File: src/rtl/uart_periph_pkg.sv
// Shared register offsets, AXI response codes and serializer state encoding
// for the UART transmit peripheral.
package uart_periph_pkg;

    localparam logic [31:0] TX_DATA_OFF = 32'h0000_1000;
    localparam logic [31:0] STATUS_OFF  = 32'h0000_1004;

    localparam logic [1:0] RESP_OKAY   = 2'b00;
    localparam logic [1:0] RESP_SLVERR = 2'b10;

    typedef enum logic [1:0] {
        TX_IDLE  = 2'd0,
        TX_START = 2'd1,
        TX_DATA  = 2'd2,
        TX_STOP  = 2'd3
    } uart_tx_state_t;

    function automatic logic [31:0] status_word(input logic full, input logic empty,
                                                input logic idle);
        return {29'd0, idle, empty, full};
    endfunction

endpackage

File: src/rtl/uart_tx_fifo.sv
// Byte FIFO feeding the UART serializer; a push into a full FIFO is accepted
// when a pop happens in the same cycle.
module uart_tx_fifo #(
    parameter int DEPTH = 16
) (
    input  logic       clk,
    input  logic       rst,
    input  logic       push_i,
    input  logic [7:0] push_data_i,
    input  logic       pop_i,
    output logic [7:0] pop_data_o,
    output logic       full_o,
    output logic       empty_o
);

    localparam int AW = $clog2(DEPTH);

    logic [AW:0] wr_ptr_q;
    logic [AW:0] rd_ptr_q;
    logic [7:0]  mem_q [DEPTH];
    logic        do_push;
    logic        do_pop;

    // Extra pointer MSB distinguishes full from empty when the indices match.
    assign empty_o    = (wr_ptr_q == rd_ptr_q);
    assign full_o     = (wr_ptr_q[AW] != rd_ptr_q[AW]) &&
                        (wr_ptr_q[AW-1:0] == rd_ptr_q[AW-1:0]);
    assign pop_data_o = mem_q[rd_ptr_q[AW-1:0]];

    assign do_pop  = pop_i && !empty_o;
    assign do_push = push_i && (!full_o || do_pop);

    always_ff @(posedge clk) begin
        if (rst) begin
            wr_ptr_q <= '0;
            rd_ptr_q <= '0;
        end else begin
            if (do_push) wr_ptr_q <= wr_ptr_q + 1'b1;
            if (do_pop)  rd_ptr_q <= rd_ptr_q + 1'b1;
        end
    end

    always_ff @(posedge clk) begin
        if (do_push) mem_q[wr_ptr_q[AW-1:0]] <= push_data_i;
    end

endmodule

File: src/rtl/axil_uart_tx_responder.sv
// AXI4-Lite slave exposing a UART transmitter: TX_DATA pushes bytes into a
// FIFO, STATUS reports FIFO/line state, and an 8N1 serializer drives sout.
//
//  state    | meaning
//  TX_IDLE  | line high, pops the next byte when the FIFO has one
//  TX_START | start bit (sout=0) for CLKS_PER_BIT cycles
//  TX_DATA  | 8 data bits LSB first, CLKS_PER_BIT cycles each
//  TX_STOP  | stop bit (sout=1) for CLKS_PER_BIT cycles
module axil_uart_tx_responder
    import uart_periph_pkg::*;
#(
    parameter int CLKS_PER_BIT = 16,
    parameter int FIFO_DEPTH   = 16,
    parameter int ADDR_W       = 13
) (
    input  logic              clk,
    input  logic              rst,
    input  logic [ADDR_W-1:0] awaddr,
    input  logic              awvalid,
    output logic              awready,
    input  logic [31:0]       wdata,
    input  logic [3:0]        wstrb,
    input  logic              wvalid,
    output logic              wready,
    output logic [1:0]        bresp,
    output logic              bvalid,
    input  logic              bready,
    input  logic [ADDR_W-1:0] araddr,
    input  logic              arvalid,
    output logic              arready,
    output logic [31:0]       rdata,
    output logic [1:0]        rresp,
    output logic              rvalid,
    input  logic              rready,
    output logic              sout
);

    localparam logic [ADDR_W-1:0] TX_OFF  = ADDR_W'(TX_DATA_OFF);
    localparam logic [ADDR_W-1:0] STS_OFF = ADDR_W'(STATUS_OFF);
    localparam logic [15:0]       BAUD_LAST = 16'(CLKS_PER_BIT - 1);

    logic              aw_held_q;
    logic [ADDR_W-1:0] aw_addr_q;
    logic              w_held_q;
    logic [7:0]        w_data_q;
    logic              w_strb0_q;
    logic              bvalid_q;
    logic [1:0]        bresp_q;
    logic              rvalid_q;
    logic [31:0]       rdata_q;
    logic [1:0]        rresp_q;

    uart_tx_state_t    state_q, state_d;
    logic [15:0]       baud_q, baud_d;
    logic [2:0]        bit_q, bit_d;
    logic [7:0]        shift_q, shift_d;

    logic              fifo_full;
    logic              fifo_empty;
    logic [7:0]        fifo_rdata;
    logic              fifo_pop;
    logic              fifo_push;
    logic              aw_is_tx;
    logic              aw_is_sts;
    logic              push_req;
    logic              wr_commit;
    logic              tx_idle;
    logic              baud_done;
    logic              unused_wr_bits;

    assign unused_wr_bits = ^{wdata[31:8], wstrb[3:1]};

    assign awready = !aw_held_q;
    assign wready  = !w_held_q;
    assign bvalid  = bvalid_q;
    assign bresp   = bresp_q;
    assign arready = !rvalid_q;
    assign rvalid  = rvalid_q;
    assign rdata   = rdata_q;
    assign rresp   = rresp_q;

    assign aw_is_tx  = (aw_addr_q == TX_OFF);
    assign aw_is_sts = (aw_addr_q == STS_OFF);
    assign push_req  = aw_is_tx && w_strb0_q;
    assign fifo_pop  = (state_q == TX_IDLE) && !fifo_empty;

    // A push into a full FIFO stalls the B response unless a pop frees a slot now.
    assign wr_commit = aw_held_q && w_held_q && !bvalid_q &&
                       (!push_req || !fifo_full || fifo_pop);
    assign fifo_push = wr_commit && push_req;

    assign tx_idle   = fifo_empty && (state_q == TX_IDLE);

    uart_tx_fifo #(
        .DEPTH(FIFO_DEPTH)
    ) u_fifo (
        .clk        (clk),
        .rst        (rst),
        .push_i     (fifo_push),
        .push_data_i(w_data_q),
        .pop_i      (fifo_pop),
        .pop_data_o (fifo_rdata),
        .full_o     (fifo_full),
        .empty_o    (fifo_empty)
    );

    always_ff @(posedge clk) begin
        if (rst) begin
            aw_held_q <= 1'b0;
            aw_addr_q <= '0;
            w_held_q  <= 1'b0;
            w_data_q  <= '0;
            w_strb0_q <= 1'b0;
            bvalid_q  <= 1'b0;
            bresp_q   <= RESP_OKAY;
        end else begin
            if (awvalid && awready) begin
                aw_held_q <= 1'b1;
                aw_addr_q <= awaddr;
            end
            if (wvalid && wready) begin
                w_held_q  <= 1'b1;
                w_data_q  <= wdata[7:0];
                w_strb0_q <= wstrb[0];
            end
            if (wr_commit) begin
                aw_held_q <= 1'b0;
                w_held_q  <= 1'b0;
                bvalid_q  <= 1'b1;
                bresp_q   <= (aw_is_tx || aw_is_sts) ? RESP_OKAY : RESP_SLVERR;
            end else if (bvalid_q && bready) begin
                bvalid_q <= 1'b0;
            end
        end
    end

    always_ff @(posedge clk) begin
        if (rst) begin
            rvalid_q <= 1'b0;
            rdata_q  <= '0;
            rresp_q  <= RESP_OKAY;
        end else if (arvalid && arready) begin
            rvalid_q <= 1'b1;
            if (araddr == TX_OFF) begin
                rdata_q <= '0;
                rresp_q <= RESP_OKAY;
            end else if (araddr == STS_OFF) begin
                rdata_q <= status_word(fifo_full, fifo_empty, tx_idle);
                rresp_q <= RESP_OKAY;
            end else begin
                rdata_q <= '0;
                rresp_q <= RESP_SLVERR;
            end
        end else if (rvalid_q && rready) begin
            rvalid_q <= 1'b0;
        end
    end

    always_ff @(posedge clk) begin
        if (rst) begin
            state_q <= TX_IDLE;
            baud_q  <= '0;
            bit_q   <= '0;
            shift_q <= '0;
        end else begin
            state_q <= state_d;
            baud_q  <= baud_d;
            bit_q   <= bit_d;
            shift_q <= shift_d;
        end
    end

    assign baud_done = (baud_q == BAUD_LAST);

    always_comb begin
        state_d = state_q;
        baud_d  = baud_q;
        bit_d   = bit_q;
        shift_d = shift_q;
        case (state_q)
            TX_IDLE: begin
                if (!fifo_empty) begin
                    shift_d = fifo_rdata;
                    state_d = TX_START;
                    baud_d  = '0;
                    bit_d   = '0;
                end
            end
            TX_START: begin
                if (baud_done) begin
                    state_d = TX_DATA;
                    baud_d  = '0;
                end else begin
                    baud_d = baud_q + 16'd1;
                end
            end
            TX_DATA: begin
                if (baud_done) begin
                    baud_d  = '0;
                    shift_d = {1'b0, shift_q[7:1]};
                    bit_d   = bit_q + 3'd1;
                    if (bit_q == 3'd7) state_d = TX_STOP;
                end else begin
                    baud_d = baud_q + 16'd1;
                end
            end
            TX_STOP: begin
                if (baud_done) begin
                    state_d = TX_IDLE;
                    baud_d  = '0;
                end else begin
                    baud_d = baud_q + 16'd1;
                end
            end
            default: begin
                state_d = TX_IDLE;
                baud_d  = '0;
            end
        endcase
    end

    assign sout = (state_q == TX_START) ? 1'b0 :
                  (state_q == TX_DATA)  ? shift_q[0] : 1'b1;

endmodule

File: config.mk
export PLATFORM = ihp-sg13g2
export DESIGN_NAME = axil_uart_tx_responder
export DESIGN_NICKNAME = d
export VERILOG_FILES = /design/src/rtl/uart_periph_pkg.sv /design/src/rtl/uart_tx_fifo.sv /design/src/rtl/axil_uart_tx_responder.sv
export SDC_FILE = /design/constraint.sdc
export NUM_CORES = 1
export LEC_CHECK = 0
export BUFFER_PORTS_ARGS = -buffer_cell sg13g2_buf_2
export CAP_MARGIN = 25
export CORE_MARGIN = 35
export CORE_UTILIZATION = 45
export CTS_CLUSTER_DIAMETER = 150
export DETAILED_ROUTE_END_ITERATION = 16
export GPL_TIMING_DRIVEN = 0
export PLACE_DENSITY = 0.65
export SLEW_MARGIN = 10
export SYNTH_ARGS = -nofsm -noshare
export SYNTH_HDL_FRONTEND = slang
export SYNTH_SLANG_ARGS = --single-unit
File: constraint.sdc
create_clock -name clk -period 2.4 [get_ports clk]
set_input_delay 0.72 -clock clk [delete_from_list [all_inputs] [get_ports clk]]
set_output_delay 0.72 -clock clk [all_outputs]
set_load 0.005 [all_outputs]
File: ihp-sg13g2_excerpts/config.mk
# Excerpt of ihp-sg13g2/config.mk
# The design's config.mk overrides what is set with ?=.
export DONT_USE_CELLS += \
sg13g2_lgcp_1 \
sg13g2_sighold \
sg13g2_slgcp_1 \
sg13g2_dfrbp_2
export IO_PLACER_V ?= Metal2
export IO_PLACER_H ?= Metal3
export CORE_MARGIN ?= 17.5
export PLACE_DENSITY ?= 0.65
export MIN_ROUTING_LAYER    ?= Metal2
export MAX_ROUTING_LAYER    ?= Metal5
File: ihp-sg13g2_excerpts/tech.lef
# Excerpt of ihp-sg13g2/lef/sg13g2_tech.lef
LAYER Metal2
  TYPE ROUTING ;
  DIRECTION VERTICAL ;
  PITCH 0.48 ;
  WIDTH 0.20 ;
END Metal2
LAYER Metal3
  TYPE ROUTING ;
  DIRECTION HORIZONTAL ;
  PITCH 0.42 ;
  WIDTH 0.20 ;
END Metal3
LAYER Metal4
  TYPE ROUTING ;
  DIRECTION VERTICAL ;
  PITCH 0.48 ;
  WIDTH 0.20 ;
END Metal4
LAYER Metal5
  TYPE ROUTING ;
  DIRECTION HORIZONTAL ;
  PITCH 0.42 ;
  WIDTH 0.20 ;
END Metal5
# Excerpt of ihp-sg13g2/lef/sg13g2_stdcell.lef
SITE CoreSite
  CLASS CORE ;
  SIZE 0.48 BY 3.78 ;
END CoreSite
File: ihp-sg13g2_excerpts/setRC.tcl
# Excerpt of ihp-sg13g2/setRC.tcl
# kohm/um and pF/um, for estimates until the routed wires are extracted.
set_layer_rc -layer Metal2 -resistance 2.53519E-03 -capacitance 1.69121E-04
set_layer_rc -layer Metal3 -resistance 1.54329E-03 -capacitance 1.82832E-04
set_layer_rc -layer Metal4 -resistance 6.31424E-04 -capacitance 1.66454E-04
set_layer_rc -layer Metal5 -resistance 6.84051E-04 -capacitance 8.57431E-05
set_wire_rc -signal -resistance 2.07259E-03 -capacitance 1.73072E-04
set_wire_rc -clock -resistance 2.48603E-03 -capacitance 1.44812E-04
File: ihp-sg13g2_excerpts/cells.lib
/* Parts of the Liberty data used for synthesis and timing (excerpt, values as in the source).
   Cells: for some kinds of gate, the type with the most total area after synthesis of run 1. It
   also covers part of the worst setup path after layout of run 1. Some of that path's arcs have
   their delay table, in full. Other cells, attributes and tables are omitted. */
/* ihp-sg13g2/lib/sg13g2_stdcell_typ_1p20V_25C.lib */
library (sg13g2_stdcell_typ_1p20V_25C) {
  delay_model : table_lookup;
  capacitive_load_unit (1,pf);
  leakage_power_unit : "1pW";
  time_unit : "1ns";
  voltage_unit : "1V";
  nom_temperature : 25;
  nom_voltage : 1.2;
  operating_conditions (sg13g2_stdcell_typ_1p20V_25C) {
    process : 1;
    temperature : 25;
    voltage : 1.2;
  }
  lu_table_template (TIMING_DELAY_7x7ds1) {
    variable_1 : input_net_transition;
    variable_2 : total_output_net_capacitance;
  }
  cell (sg13g2_a21oi_1) {
    area : 9.072;
    pin (Y) {
      direction : "output";
      function : "!((A1*A2)+B1)";
      timing () {
        related_pin : "A1";
        timing_sense : negative_unate;
        timing_type : combinational;
        cell_fall (TIMING_DELAY_7x7ds1) {
          index_1 ("0.0186, 0.0966, 0.174, 0.3294, 0.6408, 1.263, 2.5074");
          index_2 ("0.001, 0.0234, 0.039, 0.0648, 0.108, 0.18, 0.3");
          values ( \
            "0.0394872, 0.134277, 0.198303, 0.303911, 0.480465, 0.77393, 1.26324", \
            "0.0686326, 0.176287, 0.240891, 0.346468, 0.522885, 0.816986, 1.30587", \
            "0.0868663, 0.213236, 0.281434, 0.38842, 0.564757, 0.85844, 1.34795", \
            "0.112125, 0.271752, 0.351187, 0.467424, 0.647851, 0.941855, 1.43065", \
            "0.147382, 0.359059, 0.459309, 0.598676, 0.801644, 1.10879, 1.59943", \
            "0.194549, 0.483526, 0.615471, 0.796653, 1.04631, 1.40214, 1.92879", \
            "0.256659, 0.649864, 0.832757, 1.07519, 1.40579, 1.85542, 2.48437" \
          );
        }
      }
    }
    pin (A1) {
      direction : "input";
      capacitance : 0.00301392;
    }
    pin (A2) {
      direction : "input";
      capacitance : 0.00304949;
    }
    pin (B1) {
      direction : "input";
      capacitance : 0.00287829;
    }
  }
  cell (sg13g2_buf_1) {
    area : 7.2576;
    cell_leakage_power : 110.317;
    pin (X) {
      direction : "output";
      function : "A";
    }
    pin (A) {
      direction : "input";
      capacitance : 0.00226339;
    }
  }
  cell (sg13g2_buf_2) {
    area : 9.072;
    pin (X) {
      direction : "output";
      function : "A";
      timing () {
        related_pin : "A";
        timing_sense : positive_unate;
        timing_type : combinational;
        cell_rise (TIMING_DELAY_7x7ds1) {
          index_1 ("0.0186, 0.0966, 0.174, 0.3294, 0.6408, 1.263, 2.5074");
          index_2 ("0.001, 0.0468, 0.078, 0.1296, 0.216, 0.36, 0.6");
          values ( \
            "0.0560683, 0.126202, 0.169967, 0.241918, 0.362315, 0.562233, 0.895548", \
            "0.0935084, 0.164723, 0.20844, 0.280341, 0.400506, 0.601202, 0.934418", \
            "0.117733, 0.190429, 0.234213, 0.306203, 0.42641, 0.626761, 0.960431", \
            "0.152792, 0.229717, 0.272788, 0.344359, 0.46425, 0.664215, 0.997503", \
            "0.200937, 0.287749, 0.330368, 0.401223, 0.520785, 0.719891, 1.05289", \
            "0.26609, 0.368462, 0.411913, 0.48229, 0.601108, 0.800279, 1.13212", \
            "0.354724, 0.48041, 0.528316, 0.600564, 0.719995, 0.917843, 1.24889" \
          );
        }
      }
    }
    pin (A) {
      direction : "input";
      capacitance : 0.00261926;
    }
  }
  cell (sg13g2_dfrbpq_1) {
    area : 48.9888;
    cell_leakage_power : 510.516;
    pin (Q) {
      direction : "output";
      function : "IQ";
      timing () {
        related_pin : "CLK";
        timing_sense : non_unate;
        timing_type : rising_edge;
        cell_rise (TIMING_DELAY_7x7ds1) {
          index_1 ("0.0186, 0.0966, 0.174, 0.3294, 0.6408, 1.263, 2.5074");
          index_2 ("0.001, 0.0234, 0.039, 0.0648, 0.108, 0.18, 0.3");
          values ( \
            "0.156312, 0.221556, 0.264872, 0.336742, 0.456284, 0.655461, 0.98727", \
            "0.193883, 0.259702, 0.303134, 0.374646, 0.494267, 0.693571, 1.02603", \
            "0.219552, 0.28525, 0.328671, 0.400172, 0.519756, 0.718981, 1.05283", \
            "0.258003, 0.323679, 0.367198, 0.438686, 0.558207, 0.75734, 1.0894", \
            "0.313349, 0.378983, 0.422406, 0.494019, 0.613563, 0.812697, 1.14462", \
            "0.389671, 0.455303, 0.498808, 0.570266, 0.689911, 0.889149, 1.22102", \
            "0.492522, 0.55849, 0.601935, 0.673454, 0.793027, 0.992345, 1.32417" \
          );
        }
      }
    }
    pin (CLK) {
      direction : "input";
      capacitance : 0.00276968;
    }
    pin (D) {
      direction : "input";
      capacitance : 0.00141962;
    }
    pin (RESET_B) {
      direction : "input";
      capacitance : 0.00508666;
    }
    ff (IQ,IQN) {
      clear : "RESET_B'";
      clocked_on : "CLK";
      next_state : "D";
    }
  }
  cell (sg13g2_mux2_1) {
    area : 18.144;
    cell_leakage_power : 246.339;
    pin (X) {
      direction : "output";
      function : "(!S*A0)+(S*A1)";
    }
    pin (A0) {
      direction : "input";
      capacitance : 0.00278055;
    }
    pin (A1) {
      direction : "input";
      capacitance : 0.00288461;
    }
    pin (S) {
      direction : "input";
      capacitance : 0.00505031;
    }
  }
}
## Cells and area after synthesis of run 1, for the excerpt's cell types

Cells by type:

| library cell | number | total area (um^2) |
|---|---|---|
| dfrbpq_1 | 202 | 9895.7 |
| mux2_1 | 148 | 2685.3 |
| buf_1 | 83 | 602.4 |
| a21oi_1 | 57 | 517.1 |
| buf_2 | 27 | 244.9 |
| types not in the excerpt (29) | 365 | 4162.2 |
| all cells | 882 | 18107.7 |

## Cell delays on the worst setup path of the routed design of run 1

With extracted wires. A load is pins plus wire; the timer also models wire resistance, so a delay can differ from the table's value at that load.

| launch | value |
|---|---|
| path kind | register to register |
| clock arrival at the launching flip-flop | 0.3008 ns |

Arcs:

| library cell | timing arc | transitions | input wire delay (ns) | slew at the input (ns) | output load (pF) | arc delay (ns) |
|---|---|---|---|---|---|---|
| dfrbpq_1 | CLK -> Q | rise -> rise | 0.0000 | 0.0274 | 0.0034 | 0.1676 |
| buf_2 | A -> X | rise -> rise | 0.0000 | 0.0258 | 0.0218 | 0.0912 |
| buf_1 | A -> X | rise -> rise | 0.0002 | 0.0543 | 0.0849 | 0.2989 |
| buf_2 | A -> X | rise -> rise | 0.0017 | 0.3487 | 0.0277 | 0.2008 |
| buf_1 | A -> X | rise -> rise | 0.0001 | 0.0743 | 0.1112 | 0.3810 |
| mux4_1 | S0 -> X | rise -> fall | 0.0058 | 0.4545 | 0.0147 | 0.3684 |
| nand2_1 | B -> Y | fall -> rise | 0.0004 | 0.0827 | 0.0041 | 0.0584 |
| a21oi_1 | A1 -> Y | rise -> fall | 0.0000 | 0.0468 | 0.0061 | 0.0725 |
| nor3_1 | B -> Y | fall -> rise | 0.0001 | 0.0665 | 0.0193 | 0.2508 |
| o21ai_1 | A1 -> Y | rise -> fall | 0.0006 | 0.2723 | 0.0024 | 0.1118 |

| at the end point | value |
|---|---|
| arrival time | 2.3112 ns |
| data required time | 2.5718 ns |
| setup slack | 0.2606 ns |

==> results_tabular.tex, run 1 <==
\begin{tabular}{lr}
\hline
Metric & Value \\
\hline
\multicolumn{2}{l}{\textbf{Timing}} \\
\quad Fraction of the cycle the final worst path needs & approximately 89\% \\
\quad Setup Viol. Count Final & 0 \\
\quad Maximum clock skew at final layout & 0.00472 ns \\
\quad Setup Total Neg Slack & 0 ns \\
\quad Slew at the pin with the worst max-slew slack & approximately 0.46 ns \\
\quad Final slew viol count & 0 \\
\quad Number of max-fanout violations in the final report & 0 \\
\quad Final hold violation count & 0 \\
\quad Maximum frequency from static timing analysis & 467 MHz \\
\quad Unrepaired setup endpoints after global routing & false \\
\quad Worst relative slew slack & between 80\% and 90\% \\
\quad Tmin final & 2.14 ns \\
\multicolumn{2}{l}{\textbf{CTS}} \\
\quad CTS buffer count & 31 \\
\quad Source-to-sink clock delay at the later pin of the worst-skew pair & 0.30 ns \\
\quad Count of hold buffers inserted by post-cts repair & 0 \\
\quad TritonCTS clock tree & built \\
\quad Max Root-Sink Buffers & 3 \\
\quad Clock-pin slew on the worst setup and hold paths & around 0.030 ns \\
\quad Post-CTS resize count & 0 \\
\quad Buffer cell driving the clock tree root & buf\_8 \\
\quad Max H-tree Level & 2 \\
\quad Total setup buffers inserted after CTS & 0 \\
\quad Total number of clock tree sinks & 202 \\
\multicolumn{2}{l}{\textbf{GRT}} \\
\quad Largest net degree at the start of global routing & 9 \\
\quad Grt Metal3 use & between 10 and 15\% \\
\quad Metal2 track utilization from global routing & 13.6\% \\
\quad Global Route Metal4 Usage & 0.0580\% \\
\quad Number of antenna violations at the first check in global routing & 0 \\
\quad Global-route wire length before repair & a little over 50,000 um \\
\quad Via count of the first global-routing pass & 7,451 \\
\quad Total overflow reported by the global router & 0 \\
\quad Most utilized layer in the global route result & Metal2 \\
\quad Global router's overall resource usage & 5.93\% \\
\multicolumn{2}{l}{\textbf{Power and ir drop}} \\
\quad Net switching fraction of the power & 16.9\% \\
\quad Portion of total power attributed to the clock network & between 30\% and 40\% \\
\quad Combinational cell fraction of total power & 10.1\% \\
\quad Max rail drop VDD & 9.02 mV \\
\quad Switching power of the nets & between 1000 and 1500 uW \\
\quad Sequential power share & a little under three fifths \\
\quad Power Density & 382 nW/um2 \\
\quad P\_leak & between 1 and 1.5 uW \\
\quad Internal power contribution & 6970 uW \\
\multicolumn{2}{l}{\textbf{Detailed routing}} \\
\quad Antenna-violating nets left & 0 \\
\quad Wire length after detailed routing & 33,500 um \\
\quad Via count & 6,845 \\
\quad Drt via density & 5.52 \\
\quad Routed len/inst & around 27 um \\
\quad Number of detailed-route iterations in the first pass & 4 \\
\quad Count of routing violations after the opening detailed-route iteration & 327 \\
\quad DRC & 0 \\
\multicolumn{2}{l}{\textbf{Synthesis}} \\
\quad Yosys cell types & 34 \\
\quad Xor and xnor fraction of the mapped netlist area & less than 1\% \\
\quad Synthesized cell area & 18,100 um2 \\
\quad Synthesis-stage register bit count & between 200 and 250 \\
\quad YS warnings & 1 \\
\quad Largest family of logic cells by synthesized area & multiplexers \\
\quad Synthesized instance count & 882 \\
\quad Fraction of the yosys area taken by sequential cells & 54.6\% \\
\quad Compound-Gate Fraction of Synth Area & 5.21\% \\
\quad Mean Syn Cell Area & about 21 um2 \\
\quad Portion of netlist area occupied by mux cells & 20.3\% \\
\quad Post-synthesis share of cell area spent on and, or, nand and nor gates & 13.0\% \\
\multicolumn{2}{l}{\textbf{Floorplan}} \\
\quad Num tapcells & 0 \\
\quad Placeable core region & 39,300 um2 \\
\quad Effective utilization at floorplan & 46.0\% \\
\quad DIE WIDTH & 271 um \\
\quad Site Rows & 52 \\
\quad Area of the die & 73,200 um2 \\
\quad I/O pin total & 111 \\
\quad Die height & 271 um \\
\multicolumn{2}{l}{\textbf{Cells and area}} \\
\quad Layout Nets & 1,307 \\
\quad Final cell utilization of the core & 55.9\% \\
\quad Sequential cell area & 9900 um2 \\
\quad Multi-input combinational cell area & a little over 7000 um2 \\
\quad Fraction of layout instances using a drive strength above 1 & between 10\% and 20\% \\
\quad Diodes inserted & 0 \\
\quad Relative area change from synthesis to final layout & 21.4\% \\
\quad Fill cell count & about 2,000 \\
\multicolumn{2}{l}{\textbf{Critical path}} \\
\quad Critical-path cell with the highest stage delay & buf\_1 \\
\quad Critical path capture point type & register \\
\quad Startpoint type of the worst setup path & register \\
\quad Arr. time, crit path & 2.31 ns \\
\quad Cell Chain, Critical Path & buf\_2 > buf\_1 > buf\_2 > buf\_1 > mux4\_1 > nand2\_1 > a21oi\_1 > nor3\_1 > o21ai\_1 \\
\quad Required @ worst endpoint & 2.57 ns \\
\quad Worst setup path class & reg2reg \\
\quad Buffers plus inverters on the worst setup path & 4 \\
\quad Biggest fanout along the worst timing path & 8 \\
\quad Delay of the slowest cell on the worst path & roughly 0.38 ns \\
\quad Delay-heaviest family, CP & buffers and inverters \\
\multicolumn{2}{l}{\textbf{Placement}} \\
\quad Final HPWL from detailed placement & 26,200 um \\
\quad Count of port buffers added during placement & approximately 50 \\
\quad Final weighted congestion of routability-driven global placement & approximately 0.5 \\
\multicolumn{2}{l}{\textbf{Status}} \\
\quad Outcome & complete, no violations \\
\multicolumn{2}{l}{\textbf{Worst hold path}} \\
\quad Min-delay worst type & reg2reg \\
\multicolumn{2}{l}{\textbf{Run}} \\
\quad Max\_cap viols & 0 \\
\hline
\end{tabular}
[per-layer routing]
layer   vias up  wire (um)
Metal1     3737          -
Metal2     3050      17500
Metal3       56      15700
Metal4        2        331
Metal5        -         14
[power by group through the flow]
stage          combinational [uW]  clock, uW  sequential (uW)
3_5_place_dp                  843          0             4690
6_report                      850       2890             4650
2_1_floorplan                 633          0             4690
5_1_grt                       916       3030             4650
3_3_place_gp                  796          0             4690
4_1_cts                       845       2910             4650
[path summary, 6_finish.rpt]
| path | start | end | slack [ns] | cells past startpoint |
|---|---|---|---|---|
| worst max register to register | register | shift_q[1] | 0.26 | 9 |
| worst min-delay path | rdata[2] | rdata[2] | 0.29 | 2 |
| worst max-delay path | register | shift_q[1] | 0.26 | 9 |
| worst min register to register | rdata[2] | rdata[2] | 0.29 | 2 |
[layout make-up]
type	count	share of cell area [%]
Sequential cell	202	45.0
Multi-Input combinational cell	548	32.5
Tie cell	233	7.69
Clock buffer	34	6.52
Buffer	120	4.56
Timing Repair Buffer	92	3.46
Inverter	10	0.248
[worst min-delay path, stage by stage, from the launching register on]
cell and delay (ns):
dfrbpq_1 0.17, nand2_1 0.03, a21oi_1 0.05
[synth_stat cells]
cell type	n	area (um2)
buf_8	1	23.6
and3_1	2	25.4
nand2b_1	16	145
tiehi	1	7.26
tielo	1	7.26
or4_1	1	14.5
or3_1	2	25.4
nand2_1	72	523
nor3_2	3	49.0
nand3_1	22	200
buf_1	83	602
nor3_1	22	200
xnor2_1	7	102
inv_1	10	54.4
and4_1	4	58.1
nor4_2	2	43.5
nor2b_1	13	118
dfrbpq_1	202	9900
buf_2	27	245
buf_4	9	131
and2_1	3	27.2
o21ai_1	33	299
nor4_1	7	76.2
mux4_1	26	991
nand3b_1	4	50.8
mux2_1	148	2690
xor2_1	5	72.6
a21oi_1	57	517
a21o_1	8	102
nor2_1	45	327
nand4_1	37	403
a22oi_1	1	10.8
a221oi_1	1	14.5
or2_1	7	63.5
[kinds of logic (layout without fill, tap and decap cells)]
logic type	after synthesis	after routing
other	2	233
and+or+nand+nor	262	262
AOI/OAI and AO/OA	100	100
muxes	174	174
DFF	202	202
buffers and inverters	130	256
xor gates and xnor gates	12	12
[placed cells by master (no fill, tap or decap), types with 4 or more instances in the layout]
master / synthesis / final
nor3_1: 22 / 22
nand3_1: 22 / 22
nor2_1: 45 / 45
buf_16: 0 / 29
nand2_1: 72 / 72
tielo: 1 / 31
or2_1: 7 / 7
o21ai_1: 33 / 33
buf_1: 83 / 124
mux4_1: 26 / 26
xor2_1: 5 / 5
a21o_1: 8 / 8
nor4_1: 7 / 7
nand4_1: 37 / 37
dfrbpq_1: 202 / 202
nand2b_1: 16 / 16
a21oi_1: 57 / 57
tiehi: 1 / 202
buf_2: 27 / 78
nor2b_1: 13 / 13
xnor2_1: 7 / 7
and4_1: 4 / 4
nand3b_1: 4 / 4
buf_8: 1 / 6
mux2_1: 148 / 148
inv_1: 10 / 10
buf_4: 9 / 9
[registers in the layout (all words and copies together), names as in the netlist, named ones only]
| name | flops |
|---|---|
| w_held_q | 1 |
| aw_addr_q | 13 |
| u_fifo.mem_q | 128 |
| state_q | 2 |
| u_fifo.rd_ptr_q | 5 |
| w_data_q | 8 |
| baud_q | 16 |
| rresp | 1 |
| rdata | 3 |
| rvalid | 1 |
| w_strb0_q | 1 |
| bvalid | 1 |
| aw_held_q | 1 |
| bit_q | 3 |
| shift_q | 8 |
| u_fifo.wr_ptr_q | 5 |
| bresp | 1 |
[per-stage QoR]
stage	cell area, um2	total power (uW)	instances	setup WS (ns)	hold slack [ns]
after global routing	22000	8600	1239	0.113	0.311
after CTS	22000	8410	1239	0.204	0.295
after floorplan	19800	5320	1113	0.915	0.269
after detailed placement	20500	5530	1205	0.218	0.287
final	22000	8390	1239	0.261	0.291
after global placement	20200	5480	1164	0.689	0.282
No activity file was read; power rests on OpenSTA's default activity.
==> run 2, diff against run 1 <==
- CELL_PAD_IN_SITES_DETAIL_PLACEMENT: unset -> 0
- CELL_PAD_IN_SITES_GLOBAL_PLACEMENT: unset -> 1
- PLACE_DENSITY: 0.65 -> unset
- PLACE_DENSITY_LB_ADDON: unset -> 0.1
- SYNTH_HIERARCHICAL: unset -> 1
==> run 2 against run 1 <==
Against the previous run: utilization is 0.48 points higher; critical path depth is 7 higher; via count is 0.31% lower; sequential cell count stayed put; total power is 8.5% higher; register-to-register slack worse by 0.07 ns; die area is 1.2% higher; cell area is 1.8% higher; clock skew is 0.0091 ns higher; cell count is 0.65% lower.
==> results_tabular.tex, run 2 <==
\begin{tabular}{lr}
\hline
Metric & Value \\
\hline
\multicolumn{2}{l}{\textbf{Status}} \\
\quad Outcome & complete, no violations \\
\multicolumn{2}{l}{\textbf{Synthesis}} \\
\quad Mean Syn Cell Area & $\sim$21 um2 \\
\quad Fraction of the yosys area taken by sequential cells & 53.8\% \\
\quad Commonest cells post-synth & dfrbpq\_1, mux2\_1, buf\_1 \\
\quad Dominant cell by count in the synthesized netlist & dfrbpq\_1 \\
\quad Synthesis-stage register bit count & roughly 200 \\
\quad Yosys cell types & 34 \\
\quad YS warnings & 4 \\
\quad Most used flip-flop cell after synthesis & dfrbpq\_1 \\
\quad Cell taking the most area after synthesis & dfrbpq\_1 \\
\quad Fraction of post-synthesis cell area in the top cell type by area & a little over half \\
\quad Leading post-synthesis cells by cell area & dfrbpq\_1, mux2\_1, mux4\_1 \\
\quad Synthesized cell area & $\sim$18,000 um2 \\
\quad Synthesized instance count & 869 \\
\multicolumn{2}{l}{\textbf{Detailed routing}} \\
\quad Metal4 WL post-DR & 306 um \\
\quad Drt via density & 5.54 \\
\quad DRC & 0 \\
\quad Wl on Metal2 & roughly 18,000 um \\
\quad Via count & 6,824 \\
\quad Routed len/inst & 27.7 um \\
\quad Number of detailed-route iterations in the first pass & 4 \\
\quad Count of routing violations after the opening detailed-route iteration & roughly 250 \\
\quad Metal3 wire length & 15,400 um \\
\quad Wire length after detailed routing & 34,100 um \\
\quad Antenna-violating nets left & 0 \\
\multicolumn{2}{l}{\textbf{Timing}} \\
\quad Maximum clock skew at final layout & between 0.01 and 0.015 ns \\
\quad Fraction of the cycle the final worst path needs & 92.2\% \\
\quad Maximum frequency from static timing analysis & 452 MHz \\
\quad Final slew viol count & 0 \\
\quad Final hold violation count & 0 \\
\quad Setup Viol. Count Final & 0 \\
\quad Number of max-fanout violations in the final report & 0 \\
\quad Worst relative slew slack & 80.9\% \\
\quad Setup Total Neg Slack & 0 ns \\
\quad Unrepaired setup endpoints after global routing & false \\
\quad Tmin final & 2.21 ns \\
\quad Slew at the pin with the worst max-slew slack & 0.478 ns \\
\quad Post-route worst setup slack & 0.188 ns \\
\multicolumn{2}{l}{\textbf{GRT}} \\
\quad Via count of the first global-routing pass & 7,428 \\
\quad Largest net degree at the start of global routing & 9 \\
\quad Global router's overall resource usage & 6.00\% \\
\quad Global-route wire length before repair & about 52,000 um \\
\quad Total overflow reported by the global router & 0 \\
\quad Number of antenna violations at the first check in global routing & 0 \\
\multicolumn{2}{l}{\textbf{Placement}} \\
\quad Number of placed instances, taps included & about 1,200 \\
\quad Post-placement setup slack & -0.587 ns \\
\quad Count of port buffers added during placement & 52 \\
\quad Final weighted congestion of routability-driven global placement & 0.522 \\
\quad Final HPWL from detailed placement & 26,000 um \\
\multicolumn{2}{l}{\textbf{Cells and area}} \\
\quad Relative area change from synthesis to final layout & 21.7\% \\
\quad Sequential cell area & 9900 um2 \\
\quad Diodes inserted & 0 \\
\quad Final std cells w/o fill & between 1,000 and 1,500 \\
\quad Fill cell count & 2,102 \\
\quad Multi-input combinational cell area & 7260 um2 \\
\quad Fraction of layout instances using a drive strength above 1 & 12.5\% \\
\quad Layout Nets & 1,299 \\
\quad Top library cells by usage in the layout, fill and taps aside & dfrbpq\_1, tiehi, mux2\_1 \\
\quad Max FFs per register & 128 \\
\multicolumn{2}{l}{\textbf{CTS}} \\
\quad Count of hold buffers inserted by post-cts repair & 0 \\
\quad Buffer cell driving the clock tree root & buf\_8 \\
\quad TritonCTS clock tree & built \\
\quad CTS buffer count & 31 \\
\quad Source-to-sink clock delay at the later pin of the worst-skew pair & 0.30 ns \\
\quad Clock-pin slew on the worst setup and hold paths & 0.03 ns \\
\quad Total number of clock tree sinks & 202 \\
\quad Max H-tree Level & 2 \\
\quad Max Root-Sink Buffers & 3 \\
\multicolumn{2}{l}{\textbf{Floorplan}} \\
\quad Effective utilization at floorplan & 46.3\% \\
\quad Die height & 272 um \\
\quad Placeable core region & 39,700 um2 \\
\quad I/O pin total & 111 \\
\quad Site Rows & 52 \\
\quad Area of the die & between 70,000 and 80,000 um2 \\
\quad Num tapcells & 0 \\
\quad DIE WIDTH & 272 um \\
\multicolumn{2}{l}{\textbf{Power and ir drop}} \\
\quad P\_leak & 1.21 uW \\
\quad Max rail drop VDD & 5.05 mV \\
\quad Power Density & 407 nW/um2 \\
\multicolumn{2}{l}{\textbf{Critical path}} \\
\quad Worst setup path class & reg2reg \\
\quad Startpoint type of the worst setup path & register \\
\quad Arr. time, crit path & 2.39 ns \\
\quad Critical path capture point type & register \\
\quad Required @ worst endpoint & between 2 and 3 ns \\
\quad Biggest fanout along the worst timing path & 8 \\
\multicolumn{2}{l}{\textbf{Worst hold path}} \\
\quad Min-delay worst type & reg2reg \\
\multicolumn{2}{l}{\textbf{Run}} \\
\quad Max\_cap viols & 0 \\
\hline
\end{tabular}
run 2: kinds of logic (layout without fill, tap and decap cells):
family          after synthesis  after routing  share of synthesized area [%]
other cells                   3            233                          0.118
buf+inv                     134            266                           6.72
compound gates              124            124                           7.08
flops                       202            202                           53.8
xor+xnor                      6              6                          0.474
simple gates                226            226                           11.2
mux                         174            174                           20.6
run 2: worst paths after layout:
| check | start | endpoint | slack (ns) | depth (start not counted) |
|---|---|---|---|---|
| max | u_fifo/wr_ptr_q[3] | u_fifo/mem_q[14][4] | 0.19 | 16 |
| min reg2reg | w_data_q[2] | w_data_q[2] | 0.29 | 2 |
| max reg2reg | u_fifo/wr_ptr_q[3] | u_fifo/mem_q[14][4] | 0.19 | 16 |
| min | w_data_q[2] | w_data_q[2] | 0.29 | 2 |
run 2: area by class of cell:
type | instances | share of cell area, %
plain buffers | 103 | 4.82
clock buffers | 34 | 6.40
tie cells | 233 | 7.56
repair buffers | 100 | 3.88
multi-input cells | 530 | 32.4
flip-flops and latches | 202 | 44.2
inverters | 29 | 0.705
run 2: through the flow:
| stage | area, um2 | hold slack [ns] | utilization, % | power (uW) |
|---|---|---|---|---|
| floorplan | 20100 | 0.276 | - | 5910 |
| detailed placement | 20800 | 0.289 | 52.4 | 6240 |
| global route | 22400 | 0.312 | 56.3 | 9390 |
| CTS | 22300 | 0.296 | 56.2 | 9140 |
| global placement | 20500 | 0.284 | 51.7 | 6190 |
| finish | 22400 | 0.294 | 56.3 | 9100 |
run 2: timing repair:
item / 4_1_cts / 5_1_grt
setup endpoints to repair: 131 / 109
setup buffers: 3 / 4
hold endpoints to repair: 0 / 0
resized for setup: 12 / 6
pin swaps: 3 / 4
run 2: per-layer routing:
metal / up-vias / part of all wire (%) / global-route usage (%)
Metal1: 3747 / - / -
Metal2: 3013 / 54 / 14.3
Metal3: 62 / 45 / 10.0
Metal4: 2 / 0.90 / 0.0578
Metal5: - / 0.0059 / 0
run 2: critical path, stage by stage (launching register included):
cell	delay, ns
dfrbpq_1	0.18
buf_8	0.08
buf_4	0.09
xnor2_1	0.10
nand4_1	0.08
nor2_2	0.08
or3_1	0.18
and3_2	0.13
nor3_2	0.11
and2_2	0.17
buf_2	0.10
nor2b_1	0.11
buf_4	0.13
nand4_1	0.13
a21oi_2	0.09
buf_4	0.15
mux2_1	0.18
run 2: report_power, final:
group	switching, uW	internal (uW)
combinational	661	777
clock	986	1900
sequential	41.3	4740
